$ cat config.mk
export PLATFORM = asap7
export DESIGN_NAME = mem_access_unit
export DESIGN_NICKNAME = d
export VERILOG_FILES = /design/src/rtl/mem_access_unit.sv
export SDC_FILE = /design/constraint.sdc
export NUM_CORES = 1
export LEC_CHECK = 0
export BUFFER_PORTS_ARGS = -buffer_cell BUFx4_ASAP7_75t_R
export CAP_MARGIN = 25
export CORE_MARGIN = 1.5
export CORE_UTILIZATION = 44
export CORNER = TC
export DETAILED_ROUTE_END_ITERATION = 10
export GPL_TIMING_DRIVEN = 0
export PLACE_DENSITY = 0.7
export SLEW_MARGIN = 20
export SYNTH_ARGS = -nofsm -noshare
export SYNTH_HDL_FRONTEND = slang
export SYNTH_SLANG_ARGS = --single-unit
$ cat constraint.sdc
# times in ps, capacitances in fF
create_clock -name CLK -period 360 [get_ports CLK]
set_clock_uncertainty 10 [all_clocks]
set_input_delay 0 -clock CLK [delete_from_list [all_inputs] [get_ports CLK]]
set_output_delay 0 -clock CLK [all_outputs]
set_load 2 [all_outputs]
$ cat src/rtl/mem_access_unit.sv
// MEM-stage data-memory controller: stretches a one-cycle load/store into a timed SRAM handshake and freezes the pipeline meanwhile.
// Optional UART memory-mapped I/O at 0xBF00/0xBF01 is enabled by defining MEM_UART_MMIO_EN.
module mem_access_unit #(
  parameter int unsigned WAIT_CYCLES = 1
) (
  input  logic        CLK,
  input  logic        RST,
  input  logic        memRead,
  input  logic        memWrite,
  input  logic [15:0] address,
  input  logic [15:0] writeData,
  output logic [15:0] dataOut,
  output logic        freeze,
  output logic [15:0] ramAddr,
  output logic [15:0] ramDataOut,
  output logic        ramDataOe,
  input  logic [15:0] ramDataIn,
`ifdef MEM_UART_MMIO_EN
  output logic        uartRdn,
  output logic        uartWrn,
  input  logic        uartDataReady,
  input  logic        uartTbre,
  input  logic        uartTsre,
`endif
  output logic        ramCE_n,
  output logic        ramOE_n,
  output logic        ramWE_n
);

  typedef enum logic [1:0] {IDLE, READ, WRITE, DONE} state_t;

  localparam logic [3:0] LAST = 4'(WAIT_CYCLES - 1);

  state_t      state_q;
  logic [3:0]  cnt_q;
  logic [15:0] addr_q;
  logic [15:0] dataOut_q;
  logic [15:0] ramDataOut_q;
  logic        ramDataOe_q;
  logic        ramCE_n_q, ramOE_n_q, ramWE_n_q;

  logic        storeGo, loadGo, statRead, uartSel, reqStall;
  logic [15:0] statusWord;

`ifdef MEM_UART_MMIO_EN
  logic uartRdn_q, uartWrn_q;
  logic isUartData, isUartStat;

  // The status register answers in the IDLE cycle itself, so it never stalls
  assign isUartData = (address == 16'hBF00);
  assign isUartStat = (address == 16'hBF01);
  assign storeGo    = memWrite && !isUartStat;
  assign loadGo     = !memWrite && memRead && !isUartStat;
  assign statRead   = !memWrite && memRead && isUartStat;
  assign uartSel    = isUartData;
  assign reqStall   = (memRead || memWrite) && !isUartStat;
  assign statusWord = {14'b0, uartDataReady, uartTbre & uartTsre};
  assign uartRdn    = uartRdn_q;
  assign uartWrn    = uartWrn_q;
`else
  assign storeGo    = memWrite;
  assign loadGo     = !memWrite && memRead;
  assign statRead   = 1'b0;
  assign uartSel    = 1'b0;
  assign reqStall   = memRead || memWrite;
  assign statusWord = 16'h0000;
`endif

  assign freeze     = !RST && ((state_q == IDLE && reqStall) || state_q == READ || state_q == WRITE);
  assign ramAddr    = (state_q == IDLE) ? address : addr_q;
  assign dataOut    = dataOut_q;
  assign ramDataOut = ramDataOut_q;
  assign ramDataOe  = ramDataOe_q;
  assign ramCE_n    = ramCE_n_q;
  assign ramOE_n    = ramOE_n_q;
  assign ramWE_n    = ramWE_n_q;

  always_ff @(posedge CLK or posedge RST) begin
    if (RST) begin
      state_q      <= IDLE;
      cnt_q        <= '0;
      addr_q       <= '0;
      dataOut_q    <= '0;
      ramDataOut_q <= '0;
      ramDataOe_q  <= 1'b0;
      ramCE_n_q    <= 1'b1;
      ramOE_n_q    <= 1'b1;
      ramWE_n_q    <= 1'b1;
`ifdef MEM_UART_MMIO_EN
      uartRdn_q    <= 1'b1;
      uartWrn_q    <= 1'b1;
`endif
    end else begin
      case (state_q)
        IDLE: begin
          cnt_q <= '0;
          if (storeGo) begin
            addr_q       <= address;
            ramDataOut_q <= writeData;
            ramDataOe_q  <= 1'b1;
            state_q      <= WRITE;
            if (uartSel) begin
`ifdef MEM_UART_MMIO_EN
              uartWrn_q <= 1'b0;
`endif
            end else begin
              ramCE_n_q <= 1'b0;
              ramWE_n_q <= 1'b0;
            end
          end else if (loadGo) begin
            addr_q  <= address;
            state_q <= READ;
            if (uartSel) begin
`ifdef MEM_UART_MMIO_EN
              uartRdn_q <= 1'b0;
`endif
            end else begin
              ramCE_n_q <= 1'b0;
              ramOE_n_q <= 1'b0;
            end
          end else if (statRead) begin
            dataOut_q <= statusWord;
          end
        end
        READ, WRITE: begin
          // Strobes rise on the same edge that enters DONE; bus drive lingers one more cycle for stores
          if (cnt_q == LAST) begin
            if (state_q == READ) dataOut_q <= ramDataIn;
            ramCE_n_q <= 1'b1;
            ramOE_n_q <= 1'b1;
            ramWE_n_q <= 1'b1;
`ifdef MEM_UART_MMIO_EN
            uartRdn_q <= 1'b1;
            uartWrn_q <= 1'b1;
`endif
            cnt_q   <= '0;
            state_q <= DONE;
          end else begin
            cnt_q <= cnt_q + 4'd1;
          end
        end
        DONE: begin
          ramDataOe_q <= 1'b0;
          state_q     <= IDLE;
        end
        default: state_q <= IDLE;
      endcase
    end
  end

endmodule

==> parameters.txt, run 1 <==
Parameter                              Value

Routing
  Via count of the routed design ... 4039
  Mean routed wirelength per cell ... roughly 1.6 µm
  Aggregate routed wire length ... 1131 µm
  First-pass DRT Iterations ... 2
  Post-route DRC violation count ... 0
  Via/cell ratio ... 5.610
  Iteration-0 DRC Markers ... a little over 40
  Antenna violation net count after detailed routing ... 0

Timing
  Final critical path time including I/O delays and setup ... 306.4 ps
  Peak clock frequency supported by timing ... 3264 MHz
  Total of endpoints with negative setup slack in the final report ... 0
  Count of endpoints failing hold in the final timing report ... 0
  Max-slew headroom ... between 70% and 80%
  Setup repair after global routing missed its margin ... no
  Slew at the pin closest to its max-slew limit ... 71.92 ps
  Tcrit/Tclk final ... a little under nine tenths
  Slew Viols, Final ... 0

Yosys
  Proportion of netlist area held by the largest area contributor ... 48.76%
  Syn_area_per_cell ... 0.1405 µm²
  Synth cell types ... 31
  Gate count of the mapped netlist ... 321
  Portion of the post-synthesis area used by sequential elements ... 48.76%
  Count of warnings emitted by yosys ... 1
  Mapped Area ... 45.10 µm²
  Area contributors post-synth ... DFFASRHQNx1_ASAP7_75t_R, OA21x2_ASAP7_75t_R, INVx1_ASAP7_75t_R
  Largest area contributor in the netlist ... DFFASRHQNx1_ASAP7_75t_R
  Seq cells post-synth ... 58

Worst setup path
  Top Family by Delay on Critical Path ... buffers and inverters
  Worst path cell trace ... BUFx6f > AND2x2 > BUFx3 > BUFx3 > OA21x2 > BUFx4
  Critical Path RT ... 350 ps
  Crit Path Max Fanout ... 10
  Critical Path Slowest Stage Cell ... DFFASRHQNx1_ASAP7_75t_R
  CP most frequent cell ... BUFx3_ASAP7_75t_R
  CP Data Arrival Time ... 296 ps
  Setup crit end kind ... primary output
  Kind of launch point of the worst setup path ... flop
  Largest incremental delay on the critical path ... 64 ps
  Critical path buffer and inverter count ... 4
  Critical Setup Path Class ... reg2out

Clocking
  Buffers from clock root to sink, at most ... 2
  Clock H-tree levels ... 3
  Buffer type at the clock tree root ... BUFx2_ASAP7_75t_R
  Number of clock buffers inserted by TritonCTS ... 9
  Post-CTS setup buffer count ... 0
  Clock input transition at the sequential cells of the worst setup and hold paths ... 30 ps
  Count of instances resized after the clock tree is built ... 0
  Clock tree from TritonCTS ... built
  CTS hold repair buffers ... 116
  Clock net sink count ... 58
  Clock latency on the worst-skew pair ... 62 ps

Global route
  Maximum number of pins on one net before global-route repair ... 27
  Total track usage ... approximately 7.8%
  First-pass GRT wire length ... 1804 µm
  Total global routing overflow ... 0
  Vias in the first global route ... 3802

Placement
  Final weighted congestion in routability-driven placement ... 0.5329
  Half-perimeter wire length of the detailed placement result ... 750.1 µm
  Buffers on Ports ... 103
  Number of cells after detailed placement ... between 500 and 600
  Placed inst area ... 60.83 µm²

Pwr
  Worst vdd rail ir drop ... 0.006231 V
  Leakage Power ... ~60 nW
  Power consumption ... 1.286 mW
  Power per cell area ... 17600 nW/µm²

Floorplan
  Total core area ... about 100 µm²
  Ports ... 105
  Width of the die ... about 13 µm
  Starting Density ... 44.70%
  Die height ... 13.12 µm
  Rows ... 37
  Die footprint ... 172.2 µm²

Finish
  Most common library cell in the layout ignoring fill and taps ... BUFx2_ASAP7_75t_R
  Area used by multi-input combinational logic ... 17.35 µm²
  Summed area of non-filler cells in the final layout ... around 73 µm²
  Commonest cells after routing, fill and taps aside ... BUFx2_ASAP7_75t_R, BUFx4_ASAP7_75t_R, INVx1_ASAP7_75t_R
  Register area ... 21.99 µm²
  Ant. Diodes ... 0
  Share of final-layout standard cells stronger than drive strength 1 ... 59.13%
  Syn-to-layout area delta ... 61.98%
  Non-filler cells in the finished layout ... roughly 700
  Final net count ... 693
  Layout filler cell count ... 523

Job
  Maximum capacitance violations ... 0

Worst hold path
  Class of the most critical hold timing path ... in2reg

Status
  Result of the run ... finished, final reports clean
-- per-stage QoR --
stage | setup TNS [ps] | utilization, % | worst slack (ps) | hold WS (ps)
floorplan | 0 | - | 93.97 | 0.6734
global placement | -15.50 | 59.73 | -15.50 | 24.73
detailed placement | 0 | 60.30 | 121.2 | 19.84
CTS | 0 | 70.17 | 51.96 | -24.42
global route | 0 | 72.41 | 38.93 | 0.007751
finish | 0 | 72.41 | 53.61 | 4.732
-- report_power, final --
part / internal [mW] / switching [mW] / leakage [nW] / total (mW)
clock: 0.0640 / 0.0671 / 1.68 / 0.131
sequential: 0.318 / 0.0501 / 10.8 / 0.369
combinational: 0.456 / 0.329 / 46.5 / 0.786
-- cell type report --
type / instances / area share, %
inverters: 74 / 4.491
clock buffers: 15 / 1.956
multi-input cells: 168 / 23.75
flip-flops and latches: 58 / 30.10
plain buffers: 20 / 3.353
clock inverters: 1 / 0.09980
well taps: 74 / 2.954
tie cells: 58 / 3.473
repair buffers: 252 / 29.82
-- kinds of logic after synthesis --
family	Yosys count	synth area share, %
other	1	0.09699
buffers and inverters	94	12.67
and+or+nand+nor	82	17.81
DFF	58	48.76
AOI/OAI and AO/OA	86	20.66
-- worst register-to-register path, stage delays in order (launching register included) --
cell	delay (ps)
DFFASRHQNx1_ASAP7_75t_R	83
AND4x2_ASAP7_75t_R	56
BUFx6f_ASAP7_75t_R	27
OAI21x1_ASAP7_75t_R	22
AOI22x1_ASAP7_75t_R	18
BUFx2_ASAP7_75t_R	21
-- flip-flops by register name, indices dropped and copies added (netlist names) --
signal	flops
addr_q	16
dataOut	16
ramDataOut	16
cnt_q	4
state_q	2
ramCE_n	1
ramDataOe	1
ramOE_n	1
ramWE_n	1
-- final timing paths --
kind | start | to | slack (ps) | depth (start not counted)
max in group asynchronous | RST | ramCE_n | 262 | 6
worst min register to register | dataOut[14] | dataOut[14] | 46 | 1
min in group asynchronous | RST | ramDataOut[2] | 9 | 6
worst max register to register | cnt_q[1] | ramCE_n | 105 | 5
worst min-delay path | writeData[7] | ramDataOut[7] | 5 | 5
worst max-delay path | state_q[0] | ramAddr[12] | 54 | 6
-- cell usage after synthesis, drive strengths merged --
master and instances:
TIEHI 1, OR5 1, AO22 1, OR4 2, AOI22 3, AOI221 1, INV 74, AOI211 1
NOR2 2, OR2 32, DFFASRHQN 58, NOR3 1, AO21 7, OAI21 2, BUF 20, AOI21 17
OA21 52, OR3 4, NAND3 3, AND4 17, AND2 2, OA211 2, NAND2 18
-- routing by layer --
| metal | part of all wire [%] | GRT usage (%) | routed length [µm] | vias to the layer above |
|---|---|---|---|---|
| M2 | 36 | 16.06 | 409 | 2172 |
| M6 | 0 | 0 | 0 | 0 |
| M5 | 6.5 | 3.864 | 73 | 0 |
| M4 | 8.2 | 3.062 | 93 | 77 |
| M7 | 0 | 0 | 0 | - |
| M1 | - | - | - | 1596 |
| M3 | 49 | 15.39 | 555 | 194 |
Note: power is estimated with default switching activity, not from simulation.
==> inputs of run 2 (changes only) <==
- HOLD_SLACK_MARGIN: default -> 8.0
==> run 2 against run 1 <==
Against the previous run: die area did not move; clock power barely moved; sequential cell count did not move; critical path depth did not move; first-iteration DRC count rose by 61%; critical endpoint is now ramAddr[9]; highest routed layer unchanged.
==> parameters.txt, run 2 (same netlist as run 1, synthesis figures left out) <==
Parameter                              Value

Status
  Result of the run ... finished, final reports clean (unchanged)

Finish
  Ant. Diodes ... 0 (unchanged)
  Register area ... 21.99 µm² (unchanged)
  Layout filler cell count ... 500 (was 523)
  Share of final-layout standard cells stronger than drive strength 1 ... 61.06% (was 59.13%)
  Syn-to-layout area delta ... 67.15% (was 61.98%)
  Area used by multi-input combinational logic ... 17.35 µm² (unchanged)
  Commonest cells after routing, fill and taps aside ... BUFx2_ASAP7_75t_R, BUFx4_ASAP7_75t_R, INVx1_ASAP7_75t_R (unchanged)
  Final net count ... 725 (was 693)
  Most common library cell in the layout ignoring fill and taps ... BUFx2_ASAP7_75t_R (unchanged)

Timing
  Setup repair after global routing missed its margin ... no (unchanged)
  Peak clock frequency supported by timing ... 3261 MHz (was 3264 MHz)
  Min Hold Slack ... 11.77 ps (was 4.732 ps)
  Max-slew headroom ... 77.36% (was 77.52%)
  Slew Viols, Final ... 0 (unchanged)
  Final critical path time including I/O delays and setup ... 306.6 ps (was 306.4 ps)
  Tcrit/Tclk final ... 85.17% (was 85.11%)
  Total of endpoints with negative setup slack in the final report ... 0 (unchanged)
  Slew at the pin closest to its max-slew limit ... 72.45 ps (was 71.92 ps)
  Count of endpoints failing hold in the final timing report ... 0 (unchanged)

Global route
  Maximum number of pins on one net before global-route repair ... 27 (unchanged)
  Routing usage on M4 ... 2.994% (was 3.062%)
  Vias in the first global route ... 3793 (was 3802)
  Peak-usage layer in the global routing report ... M2 (unchanged)
  First-pass GRT wire length ... 1812 µm (was 1804 µm)
  M2 demand-to-capacity share in global routing ... 16.19% (was 16.06%)
  Total track usage ... 7.866% (was 7.819%)
  M3 GRT Util ... 15.55% (was 15.39%)
  Total global routing overflow ... 0 (unchanged)

Routing
  Antenna violation net count after detailed routing ... 0 (unchanged)
  Post-route DRC violation count ... 0 (unchanged)
  Aggregate routed wire length ... 1201 µm (was 1131 µm)
  First-pass DRT Iterations ... 3 (was 2)
  Via/cell ratio ... 5.593 (was 5.610)
  Mean routed wirelength per cell ... 1.597 µm (was 1.571 µm)
  Iteration-0 DRC Markers ... 66 (was 41)
  Via count of the routed design ... 4206 (was 4039)

Floorplan
  Rows ... 37 (unchanged)
  Die height ... 13.12 µm (unchanged)
  Die footprint ... 172.2 µm² (unchanged)
  Ports ... 105 (unchanged)
  Total core area ... 100.9 µm² (unchanged)
  Width of the die ... 13.12 µm (unchanged)
  Starting Density ... 44.70% (unchanged)

Worst setup path
  Setup crit end kind ... primary output (unchanged)
  Critical Setup Path Class ... reg2out (unchanged)
  CP Data Arrival Time ... 297 ps (was 296 ps)
  Critical Path RT ... 350 ps (about the same)
  Setup slack on the worst flop-to-flop path ... 105 ps (about the same)
  Source of the worst register-to-register timing path ... cnt_q[1] (unchanged)
  FF-to-FF End ... ramCE_n (unchanged)
  Crit Path Max Fanout ... 10 (unchanged)
  Kind of launch point of the worst setup path ... flop (unchanged)
  Number of cell instances on the worst register-to-register path ... 5 (unchanged)
  Launching element of the worst setup path ... state_q[0] (unchanged)

Job
  Maximum capacitance violations ... 0 (unchanged)

Clocking
  Clock H-tree levels ... 3 (unchanged)
  Clock net sink count ... 58 (unchanged)
  Clock latency on the worst-skew pair ... 62 ps (about the same)
  Buffer type at the clock tree root ... BUFx2_ASAP7_75t_R (unchanged)
  Buffers from clock root to sink, at most ... 2 (unchanged)
  Post-CTS setup buffer count ... 0 (unchanged)
  Clock input transition at the sequential cells of the worst setup and hold paths ... 30 ps (about the same)
  Number of clock buffers inserted by TritonCTS ... 9 (unchanged)
  Clock tree from TritonCTS ... built (unchanged)

Pwr
  Power per cell area ... 17180 nW/µm² (was 17600 nW/µm²)
  Leakage Power ... 61.16 nW (was 58.98 nW)
  Worst vdd rail ir drop ... 0.005832 V (was 0.006231 V)
  Power consumption ... 1.295 mW (was 1.286 mW)

Placement
  Final weighted congestion in routability-driven placement ... 0.5329 (unchanged)
  Buffers on Ports ... 103 (unchanged)
  Half-perimeter wire length of the detailed placement result ... 750.1 µm (unchanged)

Worst hold path
  Hold depth ... 6 (was 5)
  Class of the most critical hold timing path ... in2reg (unchanged)
  Hold path startpoint ... ramDataIn[4] (was writeData[7])
  Hold Path End ... dataOut[4] (was ramDataOut[7])
[run 2: changes by cell type in the layout (fill, tap and decap cells not counted)]
| cell | change |
|---|---|
| BUFx2_ASAP7_75t_R | +32 |
[run 2: layout make-up]
type                    instances  area share, %
multi-input cells             168          23.02
clock buffers                  15          1.896
flip-flops and latches         58          29.17
clock inverters                 1        0.09671
repair buffers                284          31.99
inverters                      74          4.352
tie cells                      58          3.366
plain buffers                  20          3.250
well taps                      74          2.863
[run 2: power by group]
group          leakage (nW)  internal [mW]  switching (mW)  total, mW
sequential             10.8          0.318          0.0502      0.369
clock                  1.68         0.0640          0.0674      0.131
combinational          48.7          0.461           0.334      0.795
[run 2: how the worst max path moves through the flow]
stage | end | slack, ps
4_1_cts | ramAddr[8] | 52
6_report | ramAddr[9] | 53
2_1_floorplan | freeze | 94
5_1_grt | ramAddr[11] | 38
3_3_place_gp | freeze | -15
3_5_place_dp | cnt_q[0] | 121
[run 2: repair_timing]
item                      in CTS  in global routing
resized for setup              0                  0
hold endpoints to repair     112                 49
hold buffers                 115                 64
[run 2: critical path, stage by stage (launching register included)]
cell and delay [ps]:
DFFASRHQNx1_ASAP7_75t_R 64, BUFx6f_ASAP7_75t_R 28, AND2x2_ASAP7_75t_R 25, BUFx3_ASAP7_75t_R 27, BUFx3_ASAP7_75t_R 32, OA21x2_ASAP7_75t_R 29
BUFx4_ASAP7_75t_R 27
[run 2: per-stage QoR]
step / setup slack, ps / utilization (%) / TNS, ps / instances / area [µm²]
6_report: 53.39 / 74.72 / 0 / 752 / 75.38
5_1_grt: 38.45 / 74.72 / 0 / 752 / 75.38
4_1_cts: 51.96 / 70.10 / 0 / 688 / 70.71
3_5_place_dp: 121.2 / 60.30 / 0 / 557 / 60.83
3_3_place_gp: -15.50 / 59.73 / -15.50 / 555 / 60.26
2_1_floorplan: 93.97 / - / 0 / 378 / 47.59
[run 2: routing by layer]
layer  vias to the layer above  wire, µm
M1                        1660         -
M2                        2250       418
M3                         221       605
M4                          75       102
M5                           0        74
M6                           0         0
M7                           -         0
==> inputs of run 3 (changes only) <==
==> constraint.sdc (replaced) <==
# times in ps, capacitances in fF
create_clock -name CLK -period 360 [get_ports CLK]
set_clock_uncertainty 10 [all_clocks]
set_input_delay 36 -clock CLK [delete_from_list [all_inputs] [get_ports CLK]]
set_output_delay 36 -clock CLK [all_outputs]
set_load 2 [all_outputs]
==> run 3 against run 2 <==
Against the previous run: critical path type unchanged; first-iteration DRC count fell by 14%; design area fell by 11%; critical endpoint is now ramAddr[12]; hold slack improved by 1.9 ps.
==> parameters.txt, run 3 (same netlist as run 1, synthesis figures left out) <==
Parameter                              Value

Status
  Result of the run ... finished, final reports clean (unchanged)

Routing
  Antenna violation net count after detailed routing ... 0 (unchanged)
  Iteration-0 DRC Markers ... 57 (was 66)
  First-pass DRT Iterations ... 2 (was 3)
  Via count of the routed design ... 3660 (was 4206)
  Post-route DRC violation count ... 0 (unchanged)
  Mean routed wirelength per cell ... 1.611 µm (was 1.597 µm)
  Aggregate routed wire length ... 1036 µm (was 1201 µm)
  Via/cell ratio ... 5.692 (was 5.593)

Timing
  Count of endpoints failing hold in the final timing report ... 0 (unchanged)
  Final-layout setup total negative slack ... 0 ps (unchanged)
  Total of endpoints with negative setup slack in the final report ... 0 (unchanged)
  Slew at the pin closest to its max-slew limit ... 96.30 ps (was 72.45 ps)
  Setup repair after global routing missed its margin ... no (unchanged)
  Peak clock frequency supported by timing ... 2927 MHz (was 3261 MHz)
  Tcrit/Tclk final ... 94.91% (was 85.17%)
  Post-layout worst setup margin ... 18.33 ps (was 53.39 ps)
  Min Hold Slack ... 13.70 ps (was 11.77 ps)
  Slew Viols, Final ... 0 (unchanged)
  Max-slew headroom ... 69.91% (was 77.36%)
  Final critical path time including I/O delays and setup ... 341.7 ps (was 306.6 ps)

Pwr
  Portion of total power attributed to combinational logic ... 58.6% (was 61.4%)
  Internal power ... 0.7810 mW (was 0.8433 mW)
  Sw Pwr ... 0.4238 mW (was 0.4516 mW)
  Power consumption ... 1.205 mW (was 1.295 mW)
  Power per cell area ... 17870 nW/µm² (was 17180 nW/µm²)
  Clock network power share ... 10.8% (was 10.1%)
  Sequential fraction of design power ... 30.5% (was 28.5%)
  Sw frac ... 35.18% (was 34.87%)
  Leakage Power ... 53.46 nW (was 61.16 nW)
  Worst vdd rail ir drop ... 0.005577 V (was 0.005832 V)

Finish
  Syn-to-layout area delta ... 49.53% (was 67.15%)
  Commonest cells after routing, fill and taps aside ... BUFx4_ASAP7_75t_R, BUFx2_ASAP7_75t_R, INVx1_ASAP7_75t_R (was BUFx2_ASAP7_75t_R, BUFx4_ASAP7_75t_R, INVx1_ASAP7_75t_R)
  Most common library cell in the layout ignoring fill and taps ... BUFx4_ASAP7_75t_R (was BUFx2_ASAP7_75t_R)
  Ant. Diodes ... 0 (unchanged)
  Final net count ... 616 (was 725)
  Layout filler cell count ... 538 (was 500)
  Non-filler cells in the finished layout ... 643 (was 752)
  Share of final-layout standard cells stronger than drive strength 1 ... 53.60% (was 61.06%)
  Summed area of non-filler cells in the final layout ... 67.43 µm² (was 75.38 µm²)
  Final core utilization ... 66.84% (was 74.72%)

Floorplan
  Die footprint ... 172.2 µm² (unchanged)
  Width of the die ... 13.12 µm (unchanged)
  Die height ... 13.12 µm (unchanged)
  Total core area ... 100.9 µm² (unchanged)
  Ports ... 105 (unchanged)
  Rows ... 37 (unchanged)
  Starting Density ... 44.70% (unchanged)

Global route
  Total track usage ... 7.435% (was 7.866%)
  Vias in the first global route ... 3550 (was 3793)
  Maximum number of pins on one net before global-route repair ... 27 (unchanged)
  First-pass GRT wire length ... 1711 µm (was 1812 µm)
  Total global routing overflow ... 0 (unchanged)

Placement
  Half-perimeter wire length of the detailed placement result ... 750.1 µm (unchanged)
  Final weighted congestion in routability-driven placement ... 0.5329 (unchanged)
  Number of cells after detailed placement ... 557 (unchanged)
  Placed inst area ... 60.83 µm² (unchanged)
  Setup WS pre-CTS ... 89.31 ps (was 121.2 ps)
  Buffers on Ports ... 103 (unchanged)

Worst setup path
  CP Data Arrival Time ... 296 ps (was 297 ps)
  Critical Path RT ... 314 ps (was 350 ps)
  Worst path cell trace ... BUFx6f > AND2x2 > BUFx3 > BUFx3 > OA21x2 > BUFx4 (unchanged)
  Critical Setup Path Class ... reg2out (unchanged)
  CP most frequent cell ... BUFx3_ASAP7_75t_R (unchanged)
  Critical Path Slowest Stage Cell ... DFFASRHQNx1_ASAP7_75t_R (unchanged)
  Crit Path Max Fanout ... 10 (unchanged)
  Kind of launch point of the worst setup path ... flop (unchanged)
  Setup crit end kind ... primary output (unchanged)
  Largest incremental delay on the critical path ... 64 ps (about the same)

Job
  Maximum capacitance violations ... 0 (unchanged)

Worst hold path
  Class of the most critical hold timing path ... in2reg (unchanged)

Clocking
  Clock latency on the worst-skew pair ... 61 ps (was 62 ps)
  Buffers from clock root to sink, at most ... 2 (unchanged)
  Clock H-tree levels ... 3 (unchanged)
  Number of clock buffers inserted by TritonCTS ... 9 (unchanged)
  Clock tree from TritonCTS ... built (unchanged)
  Clock net sink count ... 58 (unchanged)
  Buffer type at the clock tree root ... BUFx2_ASAP7_75t_R (unchanged)
  Clock input transition at the sequential cells of the worst setup and hold paths ... 30 ps (about the same)
[run 3: cell types whose count changed in the layout (fill, tap and decap cells not counted), sizes merged]
| cell | delta |
|---|---|
| BUF | -109 |
[run 3: layout make-up]
class | instances | area (µm²) | area share (%)
sequential | 58 | 21.99 | 32.61
tap | 74 | 2.158 | 3.200
clock inverter | 1 | 0.07290 | 0.1081
tie | 58 | 2.537 | 3.762
multi-input combinational | 168 | 17.35 | 25.73
buffer | 20 | 2.449 | 3.632
timing repair buffer | 175 | 16.17 | 23.98
clock buffer | 15 | 1.429 | 2.119
inverter | 74 | 3.281 | 4.865
[run 3: path summary, 6_finish.rpt]
kind                         startpoint            end  slack, ps  cells after the start
setup / recovery             state_q[0]    ramAddr[12]         18                      6
hold / removal             ramDataIn[8]     dataOut[8]         14                      4
setup reg to reg               cnt_q[1]     dataOut[3]        119                      4
hold reg to reg             dataOut[14]    dataOut[14]         46                      1
max in group asynchronous           RST        ramOE_n        225                      5
min in group asynchronous           RST  ramDataOut[3]         18                      4
[run 3: critical path: cells and delay by family (launching register included)]
kind	cells	cell delay, ps
flops	1	64
buf+inv	4	113
simple gates	1	25
compound gates	1	29
[run 3: power by group through the flow]
stage	sequential (mW)	combinational [mW]	clock [mW]
finish	0.368	0.706	0.131
CTS	0.369	0.712	0.133
floorplan	0.370	0.478	0
global placement	0.375	0.691	0
detailed placement	0.376	0.697	0
global route	0.374	0.742	0.140
[run 3: repair_timing]
item	4_1_cts	5_1_grt
hold buffers	67	3
setup buffers	0	0
gates resized for setup	0	0
setup endpoints to repair	0	0
hold endpoints to repair	52	3
[run 3: routing by layer]
metal	track usage [%]	wire, µm	up-vias
M1	-	-	1442
M2	15.52	386	1958
M3	14.01	492	189
M4	3.174	90	71
M5	3.980	67	0
M6	0	0	0
M7	0	0	-
